<file path="src/rtl/spi_cmd_engine_if.sv">
// Single-byte memory bus between spi_cmd_engine (master) and the register/memory fabric (slave).
interface spi_cmd_engine_if;
    logic        mem_req;
    logic        mem_we;
    logic [15:0] mem_addr;
    logic [7:0]  mem_wdata;
    logic        mem_ack;
    logic [7:0]  mem_rdata;

    modport master (output mem_req, mem_we, mem_addr, mem_wdata, input mem_ack, mem_rdata);
    modport slave  (input mem_req, mem_we, mem_addr, mem_wdata, output mem_ack, mem_rdata);
endinterface

</file>
<file path="src/rtl/spi_cmd_engine.sv">
// SPI command parser turning framed read/write commands into single-byte bus transactions.
// Optional SPI_CMD_ERRCNT_EN adds a saturating error counter readable with CMD 0x03.
module spi_cmd_engine (
    input  logic               clk,
    input  logic               rst_n,
    input  logic               ssel_n,
    input  logic               data_ready,
    input  logic [7:0]         data_recv,
    output logic [7:0]         data_send,
    spi_cmd_engine_if.master   bus,
    output logic               busy,
    output logic               err
);

    typedef enum logic [2:0] {
        IDLE, ADDR_HI, ADDR_LO, LEN, DUMMY, WDATA, RDATA, DISCARD
    } state_t;

    state_t      state;
    logic [15:0] addr;
    logic [8:0]  len_cnt;
    logic [8:0]  fetch_cnt;
    logic [7:0]  next_buf;
    logic        next_valid;
    logic        rd_keep;
    logic        is_write;
    logic        ssel_q;

    logic        active;
    logic        bus_free;
    logic        rd_ack;
    logic        consume;
    logic        buf_full_next;
    logic        issue_rd;
    logic        wr_issue;
    logic        overrun;
    logic        underrun;
    logic [7:0]  send_byte;

    // At most one of {valid next_buf, read in flight} exists, so a read is only issued once both are gone.
    assign active        = !ssel_n;
    assign bus_free      = !bus.mem_req || bus.mem_ack;
    assign rd_ack        = bus.mem_req && bus.mem_ack && !bus.mem_we && rd_keep;
    assign consume       = active && data_ready &&
                           (state == DUMMY || (state == RDATA && len_cnt != 9'd1));
    assign buf_full_next = (next_valid || rd_ack) && !consume;
    assign issue_rd      = active && (state == DUMMY || state == RDATA) &&
                           fetch_cnt != 9'd0 && bus_free && !buf_full_next;
    assign wr_issue      = active && data_ready && state == WDATA && bus_free;
    assign overrun       = active && data_ready && state == WDATA && !bus_free;
    assign underrun      = consume && !next_valid && !rd_ack;
    assign send_byte     = next_valid ? next_buf : (rd_ack ? bus.mem_rdata : 8'hEE);
    assign busy          = (state != IDLE);

`ifdef SPI_CMD_ERRCNT_EN
    logic [7:0] err_cnt;
    logic       cnt_inc;
    logic       cnt_clr;
    logic       unknown_cmd;

    assign unknown_cmd = active && data_ready && state == IDLE &&
                         data_recv != 8'h01 && data_recv != 8'h02 && data_recv != 8'h03;
    assign cnt_clr     = active && data_ready && state == IDLE && data_recv == 8'h03;
    assign cnt_inc     = overrun || underrun || unknown_cmd ||
                         (ssel_n && (state == DUMMY || state == WDATA || state == RDATA));

    always_ff @(posedge clk) begin
        if (!rst_n) begin
            err_cnt <= 8'h00;
        end else if (cnt_clr) begin
            err_cnt <= 8'h00;
        end else if (cnt_inc && err_cnt != 8'hFF) begin
            err_cnt <= err_cnt + 8'd1;
        end
    end
`endif

    always_ff @(posedge clk) begin
        if (!rst_n) begin
            state         <= IDLE;
            addr          <= 16'h0000;
            len_cnt       <= 9'd0;
            fetch_cnt     <= 9'd0;
            next_buf      <= 8'h00;
            next_valid    <= 1'b0;
            rd_keep       <= 1'b0;
            is_write      <= 1'b0;
            ssel_q        <= 1'b1;
            data_send     <= 8'h00;
            err           <= 1'b0;
            bus.mem_req   <= 1'b0;
            bus.mem_we    <= 1'b0;
            bus.mem_addr  <= 16'h0000;
            bus.mem_wdata <= 8'h00;
        end else begin
            ssel_q <= ssel_n;
            if (ssel_q && !ssel_n)
                err <= 1'b0;
            if (overrun || underrun)
                err <= 1'b1;

            if (bus.mem_ack)
                bus.mem_req <= 1'b0;
            if (rd_ack) begin
                next_buf   <= bus.mem_rdata;
                next_valid <= 1'b1;
            end
            if (consume)
                next_valid <= 1'b0;

            if (issue_rd) begin
                bus.mem_req  <= 1'b1;
                bus.mem_we   <= 1'b0;
                bus.mem_addr <= addr;
                addr         <= addr + 16'd1;
                fetch_cnt    <= fetch_cnt - 9'd1;
                rd_keep      <= 1'b1;
            end
            if (wr_issue) begin
                bus.mem_req   <= 1'b1;
                bus.mem_we    <= 1'b1;
                bus.mem_addr  <= addr;
                bus.mem_wdata <= data_recv;
                addr          <= addr + 16'd1;
            end

            // Deselect aborts the frame; any in-flight request finishes but its read data is dropped.
            if (ssel_n) begin
                state      <= IDLE;
                data_send  <= 8'h00;
                rd_keep    <= 1'b0;
                next_valid <= 1'b0;
            end else if (data_ready) begin
                data_send <= 8'h00;
                case (state)
                    IDLE: begin
                        case (data_recv)
                            8'h01: begin is_write <= 1'b1; state <= ADDR_HI; end
                            8'h02: begin is_write <= 1'b0; state <= ADDR_HI; end
`ifdef SPI_CMD_ERRCNT_EN
                            8'h03: begin data_send <= err_cnt; state <= DISCARD; end
`endif
                            default: state <= DISCARD;
                        endcase
                    end
                    ADDR_HI: begin addr[15:8] <= data_recv; state <= ADDR_LO; end
                    ADDR_LO: begin addr[7:0]  <= data_recv; state <= LEN; end
                    LEN: begin
                        len_cnt   <= {data_recv == 8'h00, data_recv};
                        fetch_cnt <= {data_recv == 8'h00, data_recv};
                        state     <= is_write ? WDATA : DUMMY;
                    end
                    DUMMY: begin
                        data_send <= send_byte;
                        state     <= RDATA;
                    end
                    WDATA: begin
                        len_cnt <= len_cnt - 9'd1;
                        if (len_cnt == 9'd1)
                            state <= DISCARD;
                    end
                    RDATA: begin
                        len_cnt <= len_cnt - 9'd1;
                        if (len_cnt == 9'd1)
                            state <= DISCARD;
                        else
                            data_send <= send_byte;
                    end
                    DISCARD: state <= DISCARD;
                endcase
            end
        end
    end

endmodule

</file>
<file path="src/flat_wrapper.sv">
// flat-port wrapper written by rule: the top's interface ports become plain ports
module spi_cmd_engine_flat 
  (clk, rst_n, ssel_n, data_ready, data_recv, data_send, busy, err, bus_mem_req, bus_mem_we, bus_mem_addr, bus_mem_wdata, bus_mem_ack, bus_mem_rdata);
  spi_cmd_engine_if bus_i ();
  input  logic clk;
  input  logic rst_n;
  input  logic ssel_n;
  input  logic data_ready;
  input  logic [7:0] data_recv;
  output logic [7:0] data_send;
  output logic busy;
  output logic err;
  output wire logic [$bits(bus_i.mem_req)-1:0] bus_mem_req;
  output wire logic [$bits(bus_i.mem_we)-1:0] bus_mem_we;
  output wire logic [$bits(bus_i.mem_addr)-1:0] bus_mem_addr;
  output wire logic [$bits(bus_i.mem_wdata)-1:0] bus_mem_wdata;
  input wire logic [$bits(bus_i.mem_ack)-1:0] bus_mem_ack;
  input wire logic [$bits(bus_i.mem_rdata)-1:0] bus_mem_rdata;
  assign bus_mem_req = bus_i.mem_req;
  assign bus_mem_we = bus_i.mem_we;
  assign bus_mem_addr = bus_i.mem_addr;
  assign bus_mem_wdata = bus_i.mem_wdata;
  assign bus_i.mem_ack = bus_mem_ack;
  assign bus_i.mem_rdata = bus_mem_rdata;
  spi_cmd_engine u_core (.clk(clk), .rst_n(rst_n), .ssel_n(ssel_n), .data_ready(data_ready), .data_recv(data_recv), .data_send(data_send), .bus(bus_i), .busy(busy), .err(err));
endmodule
</file>
<file path="config.mk">
export PLATFORM = asap7
export DESIGN_NAME = spi_cmd_engine_flat
export DESIGN_NICKNAME = d
export VERILOG_FILES = /design/src/rtl/spi_cmd_engine_if.sv /design/src/rtl/spi_cmd_engine.sv /design/src/flat_wrapper.sv
export SDC_FILE = /design/constraint.sdc
export NUM_CORES = 1
export LEC_CHECK = 0
export ABC_AREA = 1
export BUFFER_PORTS_ARGS = -buffer_cell BUFx2_ASAP7_75t_R
export CAP_MARGIN = 15
export CORE_ASPECT_RATIO = 1.75
export CORE_MARGIN = 1
export CORE_UTILIZATION = 25
export CORNER = BC
export DETAILED_ROUTE_END_ITERATION = 12
export PLACE_DENSITY = 0.55
export SLEW_MARGIN = 5
export SYNTH_ARGS = -nofsm -noshare
export SYNTH_HDL_FRONTEND = slang
export SYNTH_SLANG_ARGS = --single-unit
export TNS_END_PERCENT = 100
</file>
<file path="constraint.sdc">
# times in ps, capacitances in fF
create_clock -name clk -period 228 [get_ports clk]
set_clock_uncertainty 10 [all_clocks]
set_input_delay 34.2 -clock clk [delete_from_list [all_inputs] [get_ports clk]]
set_output_delay 34.2 -clock clk [all_outputs]
set_load 2 [all_outputs]
</file>
==> metrics, run 1 <==
syn nets=582; internal power=0.000991 W; Static Leak=61.5 nW; routability congestion estimate=0.547; Die Span X=14.4 µm; top sig layer=M5; Critical path buffers and inverters=1; worst skew pair latency=43 ps; CTS tree=built; peak fanout along the critical path=8; Die ar.=343 µm²; fmax=4.36 GHz; Final Hold Fails=0; failing checks=setup timing; Final ANT Viol Nets=0; delay of the slowest critical-path stage=38 ps; arrival time at the worst endpoint=254 ps; M4 wire len=86 µm; Nets=718; diode count=0; Post-synth top cells=INVx1 (90), DFFHQNx1 (84), OA21x2 (75), AO21x1 (56), NOR2x1 (39); Worst Setup End Kind=flip-flop; Root Buffer=BUFx8; wire length of the first global-routing pass=2.57 mm; max cap viols=0; Filler Cell Count=1322; RSZ-0062 raised after global routing=yes; Sink Count=84; most common cell in the netlist=INVx1; share of cells above drive strength 1=44.3%; final-report max-slew violation count=0; Vias=5083; die height=23.8 µm; status=complete, but fails checks; slowest CP cell=DFFHQNx1; M2 wire length=577 µm; total grt overflow=0; Reg clk slew, reported paths=13 ps; Syn Std Cell Area=67.7 µm²; Yosys warnings=1; Net Sw Power=0.000295 W; CP Cell Sequence=AND2x2 -> NAND2x2 -> NOR2x2 -> NAND2x1 -> NOR2x1 -> AOI21x1 -> AOI21x1 -> BUFx6f -> NOR2x1 -> XOR2x2 -> OA21x2; Worst Max-Slew Pin Slew=103 ps; DRT iter0 DRCs=60; Cell Pwr Density=14900 nW/µm²; sequential share of the synthesized area=36.2%; switching share of power=23.0%; H-tree depth=3; Post-Route WL=1.66 mm; Mapped Avg Cell Area=0.121 µm²; number of synthesized register bits=84; Ports=57; Synth area leader=DFFHQNx1; Max VDD drop=0.00440 V; CP delay by family, top=simple AND/OR/NAND/NOR gates; CP required=252 ps; final std cells w/o fill=862; area grow syn2layout=27.3%; all-layer global routing usage=6.05%; hold slack=2.60 ps; asr flop ratio synth=0%; core area=267 µm²; starting density of the core=25.4%; DR WL/cell=1.93 µm; DRT Pass-1 Iters=3; Slew headroom=67.7%; DRC violations left=0; Yosys top cell area share=36.2%; register area=24.5 µm²; Synth Flop Type=DFFHQNx1; M3 WL post-DR=945 µm; vias in the first global route=4847; largest net degree at the start of global routing=47; multi-input logic area=37.5 µm²; Clock Path Buffers=2; synth top area cells=DFFHQNx1 (36%), OA21x2 (11%), AO21x1 (7.2%); Clk pwr share=45.0%; Hold/Removal Path Class=in2reg; CTS buffer count=9; Gate power share=10.5%; Netlist cell types=30; final-report setup violation count=2; row count=80; I/O Buffers=56; crit path time final=229 ps; post-route setup slack=-1.18 ps; vias per std cell=5.90; Final period util=101%; Synth Instances=561; CP Launch Type=flip-flop; WS Path Type=reg2reg; Seq pwr share=44.5%; Inst Count DP=837; DP HPWL=1.30 mm
power by group through the flow:
stage	clock (W)	sequential, W	combinational, W
floorplan	0	0.000591	0.0000876
global placement	0	0.000591	0.000134
detailed placement	0	0.000590	0.000133
CTS	0.000588	0.000572	0.000135
global route	0.000604	0.000572	0.000142
finish	0.000579	0.000572	0.000135
worst register-to-register path, stage delays in order, from the launching register on:
cell and delay (ps):
DFFHQNx1 38, AND2x2 21, NAND2x2 11, NOR2x2 10, NAND2x1 12, NOR2x1 11
AOI21x1 14, AOI21x1 20, BUFx6f 23, NOR2x1 14, XOR2x2 24, OA21x2 15
path summary, 6_finish.rpt:
path,start,cells past startpoint,endpoint,slack [ps]
worst max register to register,u_core.fetch_cnt[0],11,u_core.addr[11],-1
worst min register to register,u_core.addr[15],1,u_core.bus.mem_addr[15],28
worst max-delay path,u_core.fetch_cnt[0],11,u_core.addr[11],-1
worst min-delay path,data_recv[1],2,u_core.bus.mem_wdata[1],3
kinds of logic after synthesis:
| family | share of synthesized area, % |
|---|---|
| AO/OA/AOI/OAI | 30.8 |
| AND/OR/NAND/NOR | 20.7 |
| buffers and inverters | 8.61 |
| flip-flops | 36.2 |
| XOR/XNOR | 3.79 |
state kept, by name, indices dropped and copies added (netlist names):
register and count:
u_core.ssel_q 1, u_core.bus.mem_we 1, u_core.data_send 8, u_core.next_buf 8, u_core.bus.mem_wdata 8, u_core.rd_keep 1, u_core.state 3, u_core.fetch_cnt 9
u_core.addr 16, u_core.bus.mem_req 1, u_core.is_write 1, u_core.err 1, u_core.bus.mem_addr 16, u_core.len_cnt 9, u_core.next_valid 1
per-stage QoR:
stage | setup TNS, ps | total power (W) | utilization, % | setup WS, ps | cell area [µm²]
finish | -2.08 | 0.00129 | 32.3 | -1.18 | 86.2
detailed placement | -35.9 | 0.000724 | 30.8 | -7.14 | 82.2
CTS | 0 | 0.00130 | 32.1 | 0.444 | 85.6
global route | -52.5 | 0.00132 | 32.3 | -7.87 | 86.2
global placement | -26.4 | 0.000724 | 30.8 | -6.13 | 82.2
floorplan | -354 | 0.000679 | - | -20.0 | 67.9
metal layers:
layer  vias up  global-route usage [%]
M7           -                       0
M6           0                       0
M5           0                    2.27
M4          41                    1.57
M3         174                    14.2
M2        2738                    11.1
M1        2130                       -
timing repair:
item | CTS | global route
hold endpoints to repair | 3 | 0
hold buffers | 3 | 0
pin swaps | 1 | 1
gates cloned | 1 | 0
endpoints found under the setup margin | 6 | 17
gates resized for setup | 1 | 4
setup buffers | 0 | 5
area by class of cell:
cell class / count / area share, %
tap: 160 / 5.41
clock buffer: 13 / 3.38
clock inverter: 3 / 0.254
timing repair buffer: 145 / 14.0
multi-input combinational: 361 / 43.5
sequential: 84 / 28.4
inverter: 96 / 5.01
cell usage in the layout (no fill, tap or decap), types with 2 or more instances in the layout:
master and instances:
NAND3x1 4, BUFx8 9, XNOR2x2 2, OR4x1 6, XOR2x2 14, AND3x1 19, NOR2x2 3, INVx2 6
NOR3x1 5, BUFx2 60, INVx1 89, AO21x1 56, AOI221x1 3, NAND2x2 3, BUFx3 80, BUFx24 2
DFFHQNx1 82, OA211x2 15, AOI21x1 36, AND2x2 27, BUFx6f 4, OR5x1 6, DFFHQNx2 2, NOR2x1 38
AND5x1 2, NAND2x1 30, OAI21x1 12, OA21x2 75, BUFx12 2, INVx3 4, OR2x2 2
Power figures use the tool's default switching activity.
==> run 2: changes to the inputs <==
Settings changed: SETUP_SLACK_MARGIN from default to 50.0.
==> metrics, run 2 (same netlist as run 1, synthesis figures left out) <==
Filler Cell Count=1349 (+2.0%); arrival time at the worst endpoint=254 ps (about the same); delay of the slowest critical-path stage=45 ps (+7 ps); WS Path Type=reg2reg; final-report max-slew violation count=0 (unchanged); Root Buffer=BUFx8; crit path time final=229 ps (-0.520 ps); post-route cell area=90.9 µm² (+5.4%); Slew headroom=77.7% (+10 points); die height=23.8 µm (unchanged); area grow syn2layout=34.2%; most frequent cells in the layout=BUFx3 (85), INVx1 (83), DFFHQNx1 (81), OA21x2 (75), BUFx2 (60); Sink Count=84 (unchanged); final std cells w/o fill=889 (+3.1%); routing usage on M4=1.58% (+0.011 points); core area=267 µm² (unchanged); Placed Area=82.3 µm² (+0.16%); switching share of power=24.6% (+1.6 points); Clk pwr share=41.6% (-3.4 points); Seq pwr share=46.2% (+1.7 points); Worst Max-Slew Pin Slew=71.4 ps (-32.1 ps); Die ar.=343 µm² (unchanged); DR WL/cell=1.94 µm (+0.52%); starting density of the core=25.4% (unchanged); Gate power share=12.3% (+1.8 points); final-report setup violation count=2 (unchanged); fmax=4.37 GHz (+0.23%); r2r worst-path depth=10 (-1); commonest non-fill, non-tap cell in the layout=BUFx3; Tot Pwr=0.00124 W (-3.7%); Hold/Removal Path Class=in2reg; all-layer global routing usage=6.24% (+0.19 points); Inst Count DP=832 (-0.60%); CTS tree=built; busiest layer in global routing=M3; slowest CP cell=DFFHQNx2; grt M3 use=15.0% (+0.75 points); Post-Route WL=1.73 mm (+3.7%); Reg clk slew, reported paths=14 ps (about the same); DRC violations left=0 (unchanged); RSZ-0062 raised after global routing=yes; share of cells above drive strength 1=49.7% (+5.4 points); Hold Path Depth=2 (unchanged); Final Hold Fails=0 (unchanged); I/O Buffers=56 (unchanged); Max VDD drop=0.00408 V (-7.3%); M2 Track Usage GR=11.0% (-0.037 points); Final period util=100% (-0.23 points); Die Span X=14.4 µm (unchanged); CP Cell Sequence=NOR2x1 -> INVx1 -> AND3x1 -> INVx1 -> AOI21x1 -> AOI21x1 -> BUFx6f -> NOR2x1 -> XOR2x2 -> OA21x2; Clock Path Buffers=2 (unchanged); Ports=57 (unchanged); Worst Setup End Kind=flip-flop; dpl ws=-5.24 ps (+1.90 ps); Vias=5180 (+1.9%); peak fanout along the critical path=7 (-1); Static Leak=68.5 nW (+11%); largest net degree at the start of global routing=47 (unchanged); failing checks=setup timing; CP required=253 ps (about the same); DP HPWL=1.30 mm (+0.25%); status=complete, but fails checks; diode count=0 (unchanged); r2r startpoint=u_core.bus.mem_req; worst skew pair latency=42 ps (about the same); post-route setup slack=-0.658 ps (+0.520 ps); H-tree depth=3 (unchanged); row count=80 (unchanged); vias in the first global route=5034 (+3.9%); internal power=0.000934 W (-5.8%); max cap viols=0 (unchanged); r2r setup slk=-0.7 ps (about the same); largest registers=u_core.addr (16), u_core.bus.mem_addr (16); DRT iter0 DRCs=103 (+72%); CP Launch Type=flip-flop; wire length of the first global-routing pass=2.64 mm (+2.7%); Reg-to-Reg End=u_core.addr[11]; min-delay src=data_recv[1]; Final ANT Viol Nets=0 (unchanged); Net Sw Power=0.000305 W (+3.2%); total grt overflow=0 (unchanged); Nets=745 (+3.8%); Cell Pwr Density=13600 nW/µm² (-8.6%); DRT Pass-1 Iters=4 (+1); routability congestion estimate=0.548 (+0.22%); vias per std cell=5.83 (-1.2%); CTS buffer count=9 (unchanged); Worst Hold End=u_core.bus.mem_wdata[1]; setup TNS=-0.952 ps (+1.13 ps)
run 2: per-stage QoR:
step                      util, %  hold slack, ps
after detailed placement     30.8            29.3
after floorplan                 -            20.1
after global placement       30.8            30.0
after global routing         34.0           0.436
final                        34.0            2.67
after CTS                    33.1           0.647
run 2: cell type report:
class                      instances  area, µm²  area share, %
tap                              160       4.67           5.13
sequential                        84       24.5           27.0
clock inverter                     3      0.292          0.321
inverter                          96       4.52           4.97
multi-input combinational        361       38.6           42.5
clock buffer                      13       2.43           2.68
timing repair buffer             172       15.8           17.4
run 2: worst max-delay path, delay by kind of cell, from the launching register on:
| family | cells | cell delay [ps] |
|---|---|---|
| compound gates | 3 | 49 |
| simple gates | 3 | 47 |
| flops | 1 | 45 |
| buf+inv | 3 | 42 |
| xor+xnor | 1 | 24 |
run 2: how the worst max path moves through the flow:
stage / from / endpoint / slack [ps] / depth (start not counted)
finish: u_core.bus.mem_req / u_core.addr[11] / -0.7 / 10
global route: u_core.len_cnt[6] / u_core.addr[11] / -9 / 10
CTS: u_core.len_cnt[6] / u_core.addr[10] / 0.9 / 10
detailed placement: bus_mem_ack / u_core.addr[11] / -5 / 10
global placement: bus_mem_ack / u_core.addr[11] / -5 / 10
floorplan: u_core.len_cnt[6] / u_core.addr[1] / -19 / 11
run 2: power groups by stage:
stage	combinational (W)	sequential, W	clock, W
floorplan	0.0000896	0.000592	0
global placement	0.000134	0.000591	0
detailed placement	0.000134	0.000591	0
CTS	0.000147	0.000573	0.000521
global route	0.000158	0.000572	0.000537
finish	0.000152	0.000572	0.000515
run 2: repair_timing:
action,4_1_cts,5_1_grt
pin swaps,32,25
gates cloned,3,0
resized for setup,31,22
endpoints found under the setup margin,72,76
endpoints found under the hold margin,3,0
setup buffers,21,14
hold buffers,3,0
run 2: layer usage:
layer,wire [µm],up-vias
M1,-,2183
M2,598,2827
M3,989,127
M7,0,-
M6,0,0
M4,74,43
M5,64,0
==> run 3: changes to the inputs <==
==> constraint.sdc (replaced) <==
# times in ps, capacitances in fF
create_clock -name clk -period 228 [get_ports clk]
set_clock_uncertainty 10 [all_clocks]
set_input_delay 0 -clock clk [delete_from_list [all_inputs] [get_ports clk]]
set_output_delay 0 -clock clk [all_outputs]
set_load 2 [all_outputs]
==> metrics, run 3 (same netlist as run 1, synthesis figures left out) <==
status=completed; arrival time at the worst endpoint=249 ps (-4 ps); Filler Cell Count=1319 (-2.2%); crit path time final=225 ps (-4.09 ps); starting density of the core=25.4% (unchanged); vias per std cell=5.83 (about the same); Die ar.=343 µm² (unchanged); RSZ-0062 raised after global routing=yes; peak fanout along the critical path=9 (+2); DRC violations left=0 (unchanged); area grow syn2layout=37.5%; setup TNS=0 ps (+0.952 ps); r2r startpoint=u_core.len_cnt[0]; Placed Area=82.1 µm² (-0.28%); total grt overflow=0 (unchanged); Final period util=98.5% (-1.8 points); diode count=0 (unchanged); core area=267 µm² (unchanged); most frequent cells in the layout=BUFx2 (107), INVx1 (83), DFFHQNx1 (81), BUFx3 (78), OA21x2 (75); Reg-to-Reg End=u_core.addr[11]; Nets=783 (+5.1%); DRT Pass-1 Iters=4 (unchanged); final std cells w/o fill=927 (+4.3%); all-layer global routing usage=6.38% (+0.13 points); die height=23.8 µm (unchanged); dpl ws=-5.15 ps (+0.0945 ps); share of cells above drive strength 1=51.5% (+1.8 points); largest registers=u_core.addr (16), u_core.bus.mem_addr (16); CTS buffer count=9 (unchanged); Worst Max-Slew Pin Slew=73.2 ps (+1.76 ps); Final Hold Fails=0 (unchanged); Die Span X=14.4 µm (unchanged); Slew headroom=77.1% (-0.55 points); Hold/Removal Path Class=in2reg; WS Path Type=reg2reg; fmax=4.45 GHz (+1.8%); I/O Buffers=56 (unchanged); DR WL/cell=1.90 µm (-2.1%); largest net degree at the start of global routing=47 (unchanged); Clock Path Buffers=2 (unchanged); wire length of the first global-routing pass=2.72 mm (+2.9%); Inst Count DP=828 (-0.48%); Sink Count=84 (unchanged); Post-Route WL=1.76 mm (+2.1%); row count=80 (unchanged); worst setup path start=u_core.len_cnt[0]; Vias=5404 (+4.3%); commonest non-fill, non-tap cell in the layout=BUFx2; CTS tree=built; DP HPWL=1.24 mm (-4.3%); min-delay src=data_recv[7]; r2r setup slk=3 ps (+4 ps); final-report max-slew violation count=0 (unchanged); post-layout util=34.9% (+0.82 points); Max VDD drop=0.00361 V (-12%); DRT iter0 DRCs=76 (-26%); Ports=57 (unchanged); CP Launch Type=flip-flop; max cap viols=0 (unchanged); r2r worst-path depth=11 (+1); end of the critical path=u_core.addr[11]; vias in the first global route=5237 (+4.0%); CP required=253 ps (about the same); Worst Setup End Kind=flip-flop; Reg clk slew, reported paths=14 ps (about the same); Cell Pwr Density=13300 nW/µm² (-2.2%); Static Leak=69.5 nW (+1.5%); final-report setup violation count=0 (-2); worst skew pair latency=42 ps (about the same); routability congestion estimate=0.537 (-2.1%); H-tree depth=3 (unchanged); Final ANT Viol Nets=0 (unchanged); Root Buffer=BUFx8; post-route cell area=93.1 µm² (+2.4%); post-route setup slack=3.43 ps (+4.09 ps)
[run 3: cell types whose count changed in the layout (fill, tap and decap cells not counted), sizes merged]
cell and delta:
INV +1, BUF +37
[run 3: worst min path at each step]
stage          depth (start not counted)                 endpoint  slack [ps]
3_3_place_gp                           2  u_core.bus.mem_wdata[6]           9
2_1_floorplan                          1      u_core.data_send[1]         -14
4_1_cts                                6       u_core.next_buf[0]           2
5_1_grt                                5  u_core.bus.mem_wdata[4]           3
3_5_place_dp                           2  u_core.bus.mem_wdata[6]           9
6_report                               5  u_core.bus.mem_wdata[7]           4
[run 3: layer usage]
layer / GRT usage, % / wire length, µm / vias up
M1: - / - / 2260
M2: 11.6 / 618 / 2943
M3: 15.2 / 1000 / 163
M4: 1.68 / 87 / 38
M5: 2.14 / 53 / 0
M6: 0 / 0 / 0
M7: 0 / 0 / -
[run 3: final cells by class]
cell class,count,area (µm²),area share [%]
flip-flops and latches,84,24.5,26.4
clock buffers,12,2.32,2.49
repair buffers,210,18.3,19.7
inverters,96,4.51,4.84
well taps,160,4.67,5.01
clock inverters,4,0.335,0.360
multi-input cells,361,38.4,41.3
[run 3: worst max-delay path, stage by stage (launching register included)]
cell	delay, ps
DFFHQNx1	40
INVx1	11
NAND2x1	13
NOR2x1	11
NAND3x1	15
OAI21x1	12
OAI21x1	14
AOI21x1	15
BUFx6f	21
NOR2x1	11
XOR2x2	24
OA21x2	15
[run 3: report_power, final]
group          switching (W)  leakage, nW  internal, W
clock               0.000221         2.34     0.000282
combinational      0.0000801         53.2    0.0000849
sequential        0.00000585         13.9     0.000566
total               0.000307         69.5     0.000934
[run 3: stage by stage]
step                      hold slack (ps)  total power, W
final                                3.54         0.00124
after global routing                 2.89         0.00127
after CTS                            1.75         0.00124
after detailed placement             9.05        0.000723
after global placement               8.84        0.000723
after floorplan                     -14.1        0.000682
[run 3: repair_timing]
action | in CTS | in global routing
pin swaps | 33 | 15
cloned | 4 | 1
hold endpoints to repair | 63 | 0
hold buffers | 50 | 0
endpoints found under the setup margin | 72 | 75
resized for setup | 36 | 10
setup buffers | 20 | 8
